### src/rtl/avalon_master_bridge.sv
// CPU load/store to Avalon-MM master bridge: byte/half/word access with lane
// steering, load extension, misalignment trap and stall timeout.
module avalon_master_bridge #(
    parameter int TIMEOUT = 16
) (
    input  logic        clk,
    input  logic        reset_n,
    input  logic        cpu_req,
    input  logic        cpu_we,
    input  logic [31:0] cpu_addr,
    input  logic [1:0]  cpu_size,
    input  logic        cpu_signed,
    input  logic [31:0] cpu_wdata,
    output logic        cpu_busy,
    output logic        cpu_done,
    output logic [31:0] cpu_rdata,
    output logic        cpu_err,
    output logic        cpu_timeout,
    output logic [31:0] address,
    output logic [3:0]  byteenable,
    output logic        read,
    output logic        write,
    input  logic        waitrequest,
    input  logic [31:0] readdata,
    output logic [31:0] writedata
);
    typedef enum logic [1:0] {IDLE, BUS, DONE, ERR} state_t;

    localparam int CW = (TIMEOUT < 2) ? 1 : $clog2(TIMEOUT);
    localparam logic [CW-1:0] STALL_LAST = CW'(TIMEOUT - 1);

    state_t        state_q, state_d;
    logic [CW-1:0] stall_cnt_q, stall_cnt_d;
    logic          we_q, we_d;
    logic [1:0]    size_q, size_d;
    logic          signed_q, signed_d;
    logic [1:0]    lane_q, lane_d;
    logic [31:0]   address_q, address_d;
    logic [3:0]    byteenable_q, byteenable_d;
    logic [31:0]   writedata_q, writedata_d;
    logic          read_q, read_d;
    logic          write_q, write_d;
    logic          busy_q, busy_d;
    logic          done_q, done_d;
    logic          err_q, err_d;
    logic          timeout_q, timeout_d;
    logic [31:0]   rdata_q, rdata_d;

    logic          req_misaligned;
    logic [3:0]    req_be;
    logic [31:0]   req_wd;
    logic [7:0]    ld_byte;
    logic [15:0]   ld_half;
    logic [31:0]   ld_value;

    // Request decode straight from the CPU inputs, used only at acceptance.
    always_comb begin
        req_misaligned = (cpu_size == 2'b11)
                      || (cpu_size == 2'b01 && cpu_addr[0])
                      || (cpu_size == 2'b10 && cpu_addr[1:0] != 2'b00);
        case (cpu_size)
            2'b00: begin
                req_be = 4'b0001 << cpu_addr[1:0];
                req_wd = {4{cpu_wdata[7:0]}};
            end
            2'b01: begin
                req_be = cpu_addr[1] ? 4'b1100 : 4'b0011;
                req_wd = {2{cpu_wdata[15:0]}};
            end
            2'b10: begin
                req_be = 4'b1111;
                req_wd = cpu_wdata;
            end
            default: begin
                req_be = 4'b0000;
                req_wd = cpu_wdata;
            end
        endcase
    end

    // Load extraction uses the captured request, since cpu_* may change during BUS.
    always_comb begin
        case (lane_q)
            2'd0:    ld_byte = readdata[7:0];
            2'd1:    ld_byte = readdata[15:8];
            2'd2:    ld_byte = readdata[23:16];
            default: ld_byte = readdata[31:24];
        endcase
        ld_half = lane_q[1] ? readdata[31:16] : readdata[15:0];
        case (size_q)
            2'b00:   ld_value = {{24{signed_q & ld_byte[7]}}, ld_byte};
            2'b01:   ld_value = {{16{signed_q & ld_half[15]}}, ld_half};
            default: ld_value = readdata;
        endcase
    end

    always_comb begin
        state_d      = state_q;
        stall_cnt_d  = stall_cnt_q;
        we_d         = we_q;
        size_d       = size_q;
        signed_d     = signed_q;
        lane_d       = lane_q;
        address_d    = address_q;
        byteenable_d = byteenable_q;
        writedata_d  = writedata_q;
        read_d       = read_q;
        write_d      = write_q;
        rdata_d      = rdata_q;
        done_d       = 1'b0;
        err_d        = 1'b0;
        timeout_d    = 1'b0;

        case (state_q)
            IDLE: begin
                if (cpu_req) begin
                    we_d         = cpu_we;
                    size_d       = cpu_size;
                    signed_d     = cpu_signed;
                    lane_d       = cpu_addr[1:0];
                    address_d    = {cpu_addr[31:2], 2'b00};
                    byteenable_d = req_be;
                    writedata_d  = req_wd;
                    stall_cnt_d  = '0;
                    if (req_misaligned) begin
                        state_d = ERR;
                        done_d  = 1'b1;
                        err_d   = 1'b1;
                    end else begin
                        state_d = BUS;
                        read_d  = ~cpu_we;
                        write_d = cpu_we;
                    end
                end
            end
            BUS: begin
                if (!waitrequest) begin
                    state_d = DONE;
                    read_d  = 1'b0;
                    write_d = 1'b0;
                    done_d  = 1'b1;
                    if (!we_q) begin
                        rdata_d = ld_value;
                    end
                end else if (stall_cnt_q == STALL_LAST) begin
                    state_d   = DONE;
                    read_d    = 1'b0;
                    write_d   = 1'b0;
                    done_d    = 1'b1;
                    timeout_d = 1'b1;
                end else begin
                    stall_cnt_d = stall_cnt_q + CW'(1);
                end
            end
            DONE:    state_d = IDLE;
            ERR:     state_d = IDLE;
            default: state_d = IDLE;
        endcase

        busy_d = (state_d != IDLE);
    end

    always_ff @(posedge clk) begin
        if (!reset_n) begin
            state_q      <= IDLE;
            stall_cnt_q  <= '0;
            we_q         <= 1'b0;
            size_q       <= 2'b00;
            signed_q     <= 1'b0;
            lane_q       <= 2'b00;
            address_q    <= '0;
            byteenable_q <= '0;
            writedata_q  <= '0;
            read_q       <= 1'b0;
            write_q      <= 1'b0;
            busy_q       <= 1'b0;
            done_q       <= 1'b0;
            err_q        <= 1'b0;
            timeout_q    <= 1'b0;
            rdata_q      <= '0;
        end else begin
            state_q      <= state_d;
            stall_cnt_q  <= stall_cnt_d;
            we_q         <= we_d;
            size_q       <= size_d;
            signed_q     <= signed_d;
            lane_q       <= lane_d;
            address_q    <= address_d;
            byteenable_q <= byteenable_d;
            writedata_q  <= writedata_d;
            read_q       <= read_d;
            write_q      <= write_d;
            busy_q       <= busy_d;
            done_q       <= done_d;
            err_q        <= err_d;
            timeout_q    <= timeout_d;
            rdata_q      <= rdata_d;
        end
    end

    assign cpu_busy    = busy_q;
    assign cpu_done    = done_q;
    assign cpu_rdata   = rdata_q;
    assign cpu_err     = err_q;
    assign cpu_timeout = timeout_q;
    assign address     = address_q;
    assign byteenable  = byteenable_q;
    assign read        = read_q;
    assign write       = write_q;
    assign writedata   = writedata_q;
endmodule

### config.mk
export PLATFORM = asap7
export DESIGN_NAME = avalon_master_bridge
export DESIGN_NICKNAME = d
export VERILOG_FILES = /design/src/rtl/avalon_master_bridge.sv
export SDC_FILE = /design/constraint.sdc
export NUM_CORES = 1
export LEC_CHECK = 0
export BUFFER_PORTS_ARGS = -buffer_cell BUFx2_ASAP7_75t_R
export CAP_MARGIN = 40
export CORE_ASPECT_RATIO = 1.75
export CORE_MARGIN = 1
export CORE_UTILIZATION = 53
export CORNER = WC
export CTS_CLUSTER_DIAMETER = 25
export DETAILED_ROUTE_END_ITERATION = 8
export GPL_TIMING_DRIVEN = 1
export PLACE_DENSITY = 0.89
export SYNTH_ARGS = -nofsm -noshare
export SYNTH_HDL_FRONTEND = slang
export SYNTH_SLANG_ARGS = --single-unit
### constraint.sdc
# times in ps, capacitances in fF
create_clock -name clk -period 420 [get_ports clk]
set_input_delay 84 -clock clk [delete_from_list [all_inputs] [get_ports clk]]
set_output_delay 84 -clock clk [all_outputs]
set_load 0.5 [all_outputs]
==> results.md, run 1 <==
- M4 WL: 212 um
- Highest routed metal layer: M5
- H-Tree Depth: 4
- R2r setup slk: 26 ps
- Worst Path Arrival: 505 ps
- DP Wirelength: 1.52 mm
- Tcrit/Tclk final: 93.8%
- Slew Limit Fails: 0
- Vias per cell: 6.56
- Final ANT Viol Nets: 0
- Worst Max-Slew Pin Slew: 116 ps
- Grt total ovfl: 0
- Die H: 18.8 um
- Largest net degree at the start of global routing: 36
- Critical Setup Path Class: flip-flop to flip-flop
- Initial core utilization: 54.4%
- Count of endpoints failing hold in the final timing report: 0
- PD cells: 7590 nW/um^2
- CTS tree: built
- Crit path max-delay cell type: DFFHQNx1
- CTS buffer count: 17
- Share of layout cells above drive strength 1: 58.5%
- Syn Std Cell Area: 85.2 sq um
- Reg clk slew, reported paths: 25 ps
- Final min period: 394 ps
- Worst endpoint required time: 531 ps
- RSZ-0062 raised after global routing: no
- Die ar.: 217 sq um
- Boundary Pins: 210
- Root buffer cell: BUFx4
- Number of global-route vias before repair: 6,112
- Via count: 6,411
- Critical path buffers and inverters: 1
- Worst path max stage delay: 94 ps
- Ys flop type: DFFHQNx1
- Hold depth: 2
- Gr usage total: 10.8%
- GPL Wtd Cong: 0.582
- Post_cts resized: 0
- Core area: 157 sq um
- R2r endpoint: read
- Synth async-reset ratio: 0%
- Setup TNS: 0 ps
- Lkg Pwr: 1320 nW
- Clk buf depth: 2
- Worst Hold Margin: 10.6 ps
- Max Cap Viol: 0
- Count of cell types in the netlist: 27
- Status: finished clean
- Skew final: 7.52 ps
- Crit-path max FO: 18
- Final setup vio count: 0
- Wire length per cell: 2.00 um
- WL final: 1.95 mm
- Site row count: 61
- Fin util: 64.9%
- Dpl ws: 35.7 ps
- Yosys reg bits: 116
- Worst r2r src: state_q[0]
- WL M2: 597 um
- Warnings, synthesis: 1
- Area grow syn2layout: 19.3%
- Max Clk Rate: 2.54 GHz
- Crit path cell chain: AND2x2 > NAND2x1 > BUFx2 > NOR2x1 > AO32x1
- # diodes: 0
- CTS sink cnt: 116
- Crit. End Element: flip-flop
- Filler cell count: 834
- Hold path start: cpu_addr[18]
- Slew margin rel.: 63.8%
- Storage cell area: 33.8 sq um
- First-pass GRT wire length: 2.99 mm
- Total Nets Final: 947
- Hold path endpoint: address[18]
- Die Wd: 11.6 um
- Startpoint class of the critical path: flip-flop
- Dominant delay contributor by cell family on the critical path: simple AND/OR/NAND/NOR gates
- Worst hold-check path type: primary input to flip-flop
- DR iter-0 viols: 154
- Clk Latency, worst-skew pair: 121 ps
- DRC: 0
- Maximum vdd drop: 3460 uV
- Area taken by multi-input logic gates: 35.8 sq um
- Syn Area/Cell: 0.118 sq um
- Sequential share of the synthesized area: 39.7%
- IO Port Bufs: 207
- Reg2Reg Depth: 5
- Initial DRT Pass Iterations: 4
- PnR worst setup slack: 26.2 ps
- Mapped Cells: 720
- WL M3: 1.00 mm
## synth_stat cells, drive strengths merged, types with 2 or more instances
cell type	count	area share (%)
INV	127	6.5
AO32	3	0.41
NOR2	4	0.41
OAI22	6	1.0
AO22	3	0.46
OR4	2	0.24
AO21	50	5.2
OA21	63	7.5
BUF	125	12
OR3	2	0.21
AOI21	7	0.96
AO221	15	2.6
AND2	44	4.5
DFFHQN	116	40
OR2	51	5.2
AND3	6	0.63
AND4	3	0.36
NAND2	10	1.0
OA211	80	11
## sequential cells by signal, summed over array words and instances, names as in the netlist, 2 cells and up
| name | count |
|---|---|
| cpu_rdata | 32 |
| writedata | 32 |
| address | 30 |
| byteenable | 4 |
| stall_cnt_q | 4 |
| lane_q | 2 |
| size_q | 2 |
| state_q | 2 |
## worst reg2reg max path, delay by kind of cell (launching register included)
kind / cells / stage delay (ps)
buffers and inverters: 1 / 89
flip-flops: 1 / 94
AND/OR/NAND/NOR: 3 / 149
AO/OA/AOI/OAI: 1 / 52
## stage by stage
step	power, mW	cells	area, sq um
6_report	0.771	978	102
5_1_grt	0.790	978	102
4_1_cts	0.773	978	102
3_5_place_dp	0.460	945	95.6
3_3_place_gp	0.459	945	95.6
2_1_floorplan	0.432	721	85.2
## cell usage in the layout, fill, tap and decap left out, types with 7 or more instances in the layout
cell type	Yosys	routed
OR2x2	51	51
OA211x2	80	80
DFFHQNx1	116	116
BUFx10	0	18
INVx1	126	126
AO21x1	49	49
OA21x2	63	63
AO221x1	15	15
BUFx2	104	219
AOI21x1	7	7
AND2x2	44	44
NAND2x1	10	10
## cell families after synthesis
group | count (synthesis) | synth area share, %
buffers and inverters | 252 | 18.2
AOI/OAI and AO/OA | 228 | 29.2
and+or+nand+nor | 123 | 12.8
other | 1 | 0.0513
DFF | 116 | 39.7
## layer usage
layer  vias up  global-route usage (%)
M5           0                    5.03
M1        2534                       -
M4         135                    4.77
M3         454                    23.7
M7           -                       0
M6           0                       0
M2        3288                    19.0
## worst max-delay path by stage
stage / start / to / slack (ps) / cells after the start
floorplan: state_q[1] / cpu_rdata[2] / 46 / 8
global placement: state_q[1] / stall_cnt_q[1] / 39 / 6
detailed placement: state_q[0] / read / 36 / 5
CTS: state_q[0] / read / 26 / 5
global route: state_q[0] / write / 9 / 5
finish: state_q[0] / read / 26 / 5
## report_power, final
group | leakage (nW) | internal [mW] | switching [mW] | total [mW]
logic | 892 | 0.0879 | 0.0674 | 0.156
registers | 317 | 0.289 | 0.00695 | 0.297
clock network | 116 | 0.198 | 0.120 | 0.318
total | 1320 | 0.576 | 0.194 | 0.771
## cell type report
| class | instances | area share (%) |
|---|---|---|
| clock buffers | 22 | 4.69 |
| clock inverters | 10 | 1.16 |
| inverters | 127 | 5.48 |
| multi-input cells | 351 | 35.2 |
| flip-flops and latches | 116 | 33.3 |
| well taps | 122 | 3.50 |
| tie cells | 2 | 0.0860 |
| repair buffers | 228 | 16.6 |
## repair_timing
action	CTS	global route
endpoints found under the hold margin	1	0
setup buffers	0	0
hold buffers	1	0
No activity file was read; power rests on OpenSTA's default activity.
==> run 2, diff against run 1 <==
--- a/config.mk
+++ b/config.mk
@@ -7,13 +7,16 @@
 export LEC_CHECK = 0
 export BUFFER_PORTS_ARGS = -buffer_cell BUFx2_ASAP7_75t_R
 export CAP_MARGIN = 40
+export CELL_PAD_IN_SITES_DETAIL_PLACEMENT = 1
+export CELL_PAD_IN_SITES_GLOBAL_PLACEMENT = 2
 export CORE_ASPECT_RATIO = 1.75
 export CORE_MARGIN = 1
-export CORE_UTILIZATION = 53
+export CORE_UTILIZATION = 32
 export CORNER = WC
 export CTS_CLUSTER_DIAMETER = 25
 export DETAILED_ROUTE_END_ITERATION = 8
 export GPL_TIMING_DRIVEN = 1
+export HOLD_SLACK_MARGIN = 5.0
 export PLACE_DENSITY = 0.89
 export SYNTH_ARGS = -nofsm -noshare
 export SYNTH_HDL_FRONTEND = slang
==> run 2 against run 1 <==
Clock skew up 0.74 ps; worst setup slack better by 3.8 ps; flip-flop and latch count unchanged; utilization down 25 points; register-to-register slack improved by 4 ps; critical path depth stayed put; maximum frequency up 0.99%; cell count increased by 3.8%; total power grew 7.9%; first-iteration DRC count decreased by 1.3%; via count shrank 1.9%; sequential share of layout area is 0.76 points lower; largest power group unchanged.
==> results.md, run 2 (synthesis results as in run 1) <==
- Status: finished clean (unchanged)
- Setup TNS: 0 ps (unchanged)
- Count of endpoints failing hold in the final timing report: 0 (unchanged)
- Die H: 23.6 um (was 18.8 um)
- Initial core utilization: 32.6% (was 54.4%)
- Largest net degree at the start of global routing: 41 (was 36)
- Startpoint class of the critical path: flip-flop (unchanged)
- Storage cell area: 33.8 sq um (unchanged)
- Share of layout cells above drive strength 1: 58.6% (was 58.5%)
- DR iter-0 viols: 152 (was 154)
- Most common cell after layout, fill and taps aside: BUFx2 (unchanged)
- Initial DRT Pass Iterations: 4 (unchanged)
- CTS tree: built (unchanged)
- Final std cells w/o fill: 1,015 (was 978)
- Area grow syn2layout: 22.1% (was 19.3%)
- Number of global-route vias before repair: 6,392 (was 6,112)
- Site row count: 79 (was 61)
- First-pass GRT wire length: 3.44 mm (was 2.99 mm)
- IO Port Bufs: 207 (unchanged)
- Dominant delay contributor by cell family on the critical path: compound AO/OA/AOI/OAI gates (was simple AND/OR/NAND/NOR gates)
- Hold buffers post-CTS: 0 (was 1)
- Final setup vio count: 0 (unchanged)
- Maximum vdd drop: 3000 uV (was 3460 uV)
- Worst path max stage delay: 103 ps (was 94 ps)
- Critical path buffers and inverters: 1 (unchanged)
- Die ar.: 338 sq um (was 217 sq um)
- Crit path max-delay cell type: DFFHQNx1 (unchanged)
- Worst Path Arrival: 489 ps (was 505 ps)
- GPL Wtd Cong: 0.563 (was 0.582)
- # diodes: 0 (unchanged)
- RSZ-0062 raised after global routing: no (unchanged)
- Root buffer cell: BUFx8 (was BUFx4)
- Clk buf depth: 2 (unchanged)
- CTS buffer count: 17 (unchanged)
- Crit path cell chain: INVx2 > OR4x1 > AO21x1 > AO221x1 > OA211x2 (was AND2x2 > NAND2x1 > BUFx2 > NOR2x1 > AO32x1)
- Critical Setup Path Class: flip-flop to flip-flop (unchanged)
- Filler cell count: 1,687 (was 834)
- Placed Cells: 985 (was 945)
- Gr usage total: 8.27% (was 10.8%)
- Final ANT Viol Nets: 0 (unchanged)
- Vias per cell: 6.20 (was 6.56)
- Slew Limit Fails: 0 (unchanged)
- DP Wirelength: 1.77 mm (was 1.52 mm)
- Via count: 6,291 (was 6,411)
- PD cells: 8000 nW/um^2 (was 7590 nW/um^2)
- WL final: 2.28 mm (was 1.95 mm)
- Final min period: 390 ps (was 394 ps)
- H-Tree Depth: 4 (unchanged)
- Slew margin rel.: 47.2% (was 63.8%)
- Worst endpoint required time: 519 ps (was 531 ps)
- Worst Max-Slew Pin Slew: 169 ps (was 116 ps)
- Total Nets Final: 950 (was 947)
- Skew final: 8.25 ps (was 7.52 ps)
- Max Cap Viol: 0 (unchanged)
- PnR worst setup slack: 30.1 ps (was 26.2 ps)
- Crit. End Element: flip-flop (unchanged)
- Dpl ws: 11.2 ps (was 35.7 ps)
- Max Clk Rate: 2.56 GHz (was 2.54 GHz)
- Tcrit/Tclk final: 92.8% (was 93.8%)
- Grt total ovfl: 0 (unchanged)
- Setup Fix Bufs, Post-CTS: 0 (unchanged)
- Worst hold-check path type: primary input to flip-flop (unchanged)
- Most frequent cells in the layout: BUFx2, INVx1, DFFHQNx1 (unchanged)
- CTS sink cnt: 116 (unchanged)
- Crit-path max FO: 10 (was 18)
- DRC: 0 (unchanged)
- Boundary Pins: 210 (unchanged)
- Core area: 261 sq um (was 157 sq um)
- Area taken by multi-input logic gates: 35.8 sq um (unchanged)
- Clk Latency, worst-skew pair: 112 ps (was 121 ps)
- Wire length per cell: 2.24 um (was 2.00 um)
- Lkg Pwr: 1360 nW (was 1320 nW)
- Die Wd: 14.3 um (was 11.6 um)
- Reg clk slew, reported paths: 17 ps (was 25 ps)
## run 2: cell types whose count changed in the layout (fill, tap and decap cells not counted), moves of 4 or more
cell | before | now
BUFx2 | 219 | 225
INVx5 | 4 | 0
BUFx16f | 0 | 16
BUFx10 | 18 | 3
BUFx6f | 0 | 5
## run 2: cell type report
type / instances / share of cell area, %
repair buffers: 231 / 16.7
tie cells: 2 / 0.0841
well taps: 158 / 4.43
inverters: 127 / 5.35
multi-input cells: 351 / 34.4
flip-flops and latches: 116 / 32.5
clock buffers: 28 / 6.38
clock inverters: 2 / 0.140
## run 2: worst paths after layout
check	from	end	slack [ps]	depth (start not counted)
max	state_q[1]	cpu_rdata[2]	30	5
min	waitrequest	cpu_timeout	10	2
max reg2reg	state_q[1]	cpu_rdata[2]	30	5
min reg2reg	stall_cnt_q[3]	stall_cnt_q[3]	80	1
## run 2: repair_timing
| item | 4_1_cts | 5_1_grt |
|---|---|---|
| hold endpoints to repair | 0 | 0 |
| resized for setup | 0 | 1 |
| setup endpoints to repair | 0 | 2 |
## run 2: power by group
part / leakage [nW] / total, mW / switching [mW] / internal [mW]
registers: 317 / 0.298 / 0.00708 / 0.291
clock network: 142 / 0.375 / 0.119 / 0.256
logic: 903 / 0.158 / 0.0684 / 0.0890
total: 1360 / 0.832 / 0.194 / 0.636
## run 2: layer usage
metal  GRT usage (%)  vias up  wire length, um
M1                 -     2538                -
M2              14.1     3284              748
M3              17.8      350             1160
M4              4.25      119              209
M5              4.23        0              154
M6                 0        0                0
M7                 0        -                0
## run 2: stage by stage
step	cell area (sq um)	util [%]	hold slack, ps	power [mW]
global placement	97.2	37.2	80.2	0.463
finish	104	39.8	10.4	0.832
detailed placement	97.2	37.2	80.3	0.465
floorplan	85.2	-	75.7	0.432
global route	104	39.8	8.55	0.857
CTS	104	39.8	5.57	0.839
==> run 3, diff against run 2 <==
--- a/config.mk
+++ b/config.mk
@@ -13,6 +13,7 @@
 export CORE_MARGIN = 1
 export CORE_UTILIZATION = 32
 export CORNER = WC
+export CTS_BUF_LIST = BUFx16f_ASAP7_75t_R
 export CTS_CLUSTER_DIAMETER = 25
 export DETAILED_ROUTE_END_ITERATION = 8
 export GPL_TIMING_DRIVEN = 1
==> constraint.sdc (replaced) <==
# times in ps, capacitances in fF
create_clock -name clk -period 410 [get_ports clk]
set_input_delay 82 -clock clk [delete_from_list [all_inputs] [get_ports clk]]
set_output_delay 82 -clock clk [all_outputs]
set_load 0.5 [all_outputs]
==> run 3 against run 2 <==
Highest routed layer unchanged; count of clock-buffer cells in the layout fell by 9; total power rose by 2.2%; sequential share of layout area barely moved; global-route usage rose by 0.11 points; hold slack improved by 31 ps; utilization barely moved; die area did not move; register-to-register slack barely moved; cell count rose by 0.39%; via count rose by 0.81%; critical path depth rose by 1.
==> results.md, run 3 (synthesis results as in run 1) <==
- DR iter-0 viols: 104 (was 152)
- Crit path max-delay cell type: DFFHQNx1 (unchanged)
- Worst endpoint required time: 481 ps (was 519 ps)
- Most common cell after layout, fill and taps aside: BUFx2 (unchanged)
- Worst hold-check path type: primary input to flip-flop (unchanged)
- Reg clk slew, reported paths: 15 ps (was 17 ps)
- Number of global-route vias before repair: 6,465 (was 6,392)
- Largest net degree at the start of global routing: 43 (was 41)
- PD cells: 8160 nW/um^2 (was 8000 nW/um^2)
- Hold buffers post-CTS: 0 (unchanged)
- RSZ-0062 raised after global routing: no (unchanged)
- H-Tree Depth: 4 (unchanged)
- CTS sink cnt: 116 (unchanged)
- CTS tree: built (unchanged)
- Initial core utilization: 32.6% (unchanged)
- Crit-path max FO: 8 (was 10)
- Crit. End Element: flip-flop (unchanged)
- IO Port Bufs: 207 (unchanged)
- Slew margin rel.: 60.2% (was 47.2%)
- Core area: 261 sq um (unchanged)
- Startpoint class of the critical path: flip-flop (unchanged)
- Root buffer cell: BUFx16f (was BUFx8)
- Setup TNS: 0 ps (unchanged)
- Critical path buffers and inverters: 1 (unchanged)
- Boundary Pins: 210 (unchanged)
- Setup Fix Bufs, Post-CTS: 0 (unchanged)
- Via count: 6,342 (was 6,291)
- Clk Latency, worst-skew pair: 83 ps (was 112 ps)
- Final ANT Viol Nets: 0 (unchanged)
- Skew final: 8.25 ps (about the same)
- Site row count: 79 (unchanged)
- Slew Limit Fails: 0 (unchanged)
- DP Wirelength: 1.80 mm (was 1.77 mm)
- Lkg Pwr: 1360 nW (about the same)
- Most common cell on crit path: AO21x1
- Die Wd: 14.3 um (unchanged)
- Die H: 23.6 um (unchanged)
- Status: finished clean (unchanged)
- Critical Setup Path Class: flip-flop to flip-flop (unchanged)
- First-pass GRT wire length: 3.47 mm (was 3.44 mm)
- Gr usage total: 8.38% (was 8.27%)
- Total Nets Final: 952 (was 950)
- Post_cts resized: 0 (unchanged)
- Wire length per cell: 2.27 um (was 2.24 um)
- Grt total ovfl: 0 (unchanged)
- Maximum vdd drop: 3270 uV (was 3000 uV)
- Area grow syn2layout: 22.2% (was 22.1%)
- Worst Max-Slew Pin Slew: 127 ps (was 169 ps)
- Most frequent cells in the layout: BUFx2, INVx1, DFFHQNx1 (unchanged)
- Clk buf depth: 2 (unchanged)
- WL final: 2.31 mm (was 2.28 mm)
- Crit path cell chain: BUFx2 > AND2x2 > AO21x1 > AO32x1 > AO21x1 > OA21x2 (was INVx2 > OR4x1 > AO21x1 > AO221x1 > OA211x2)
- Vias per cell: 6.22 (was 6.20)
- Worst path max stage delay: 84 ps (was 103 ps)
- DRC: 0 (unchanged)
- Final min period: 379 ps (was 390 ps)
- Final setup vio count: 0 (unchanged)
- Share of layout cells above drive strength 1: 58.7% (was 58.6%)
- Total power: 850 uW (was 832 uW)
- # diodes: 0 (unchanged)
- Tcrit/Tclk final: 92.5% (was 92.8%)
- CTS buffer count: 17 (unchanged)
- Die ar.: 338 sq um (unchanged)
- Count of endpoints failing hold in the final timing report: 0 (unchanged)
- GPL Wtd Cong: 0.546 (was 0.563)
- Max Cap Viol: 0 (unchanged)
- Dominant delay contributor by cell family on the critical path: compound AO/OA/AOI/OAI gates (unchanged)
- Max Clk Rate: 2.64 GHz (was 2.56 GHz)
- Initial DRT Pass Iterations: 4 (unchanged)
- Worst Path Arrival: 450 ps (was 489 ps)
-- run 3: stage by stage --
stage	worst slack (ps)	hold slack (ps)	util, %	cells	cell area [sq um]
after detailed placement	9.98	79.0	37.2	987	97.2
after global placement	19.5	78.9	37.2	987	97.2
after global routing	18.9	38.7	39.8	1019	104
after CTS	3.81	37.3	39.8	1019	104
final	30.7	40.9	39.8	1019	104
after floorplan	35.8	75.7	-	721	85.2
-- run 3: metal layers --
metal  routed length, um  share of wire [%]  global-route usage, %  up-vias
M3                  1160                 50                   17.8      339
M2                   764                 33                   14.2     3331
M5                   171                7.4                   4.63        0
M1                     -                  -                      -     2544
M7                     0                  0                      0        -
M4                   211                9.1                   4.45      128
M6                     0                  0                      0        0
-- run 3: power breakdown --
| part | switching (mW) | total, mW | internal [mW] |
|---|---|---|---|
| Sequential | 0.00719 | 0.306 | 0.299 |
| Combinational | 0.0708 | 0.163 | 0.0912 |
| Clock | 0.127 | 0.381 | 0.253 |
-- run 3: layout make-up --
| cell class | instances | area, sq um |
|---|---|---|
| Fill cell | 1694 | 157 |
| Multi-Input combinational cell | 351 | 35.9 |
| Sequential cell | 116 | 33.8 |
| Timing Repair Buffer | 233 | 17.3 |
| Clock buffer | 19 | 6.09 |
| Inverter | 127 | 5.57 |
| Tap cell | 158 | 4.61 |
| Clock inverter | 13 | 0.758 |
| Tie cell | 2 | 0.0875 |
-- run 3: worst reg2reg max path, stage delays in order, from the launching register on --
cell      delay [ps]
DFFHQNx1          84
BUFx2             49
AND2x2            36
AO21x1            39
AO32x1            52
AO21x1            62
OA21x2            48
-- run 3: path summary, 6_finish.rpt --
path,from,endpoint,slack (ps),cells after the start
min,waitrequest,cpu_timeout,41,2
max,lane_q[1],cpu_rdata[11],31,6
max reg2reg,lane_q[1],cpu_rdata[11],31,6
min reg2reg,stall_cnt_q[3],stall_cnt_q[3],78,1
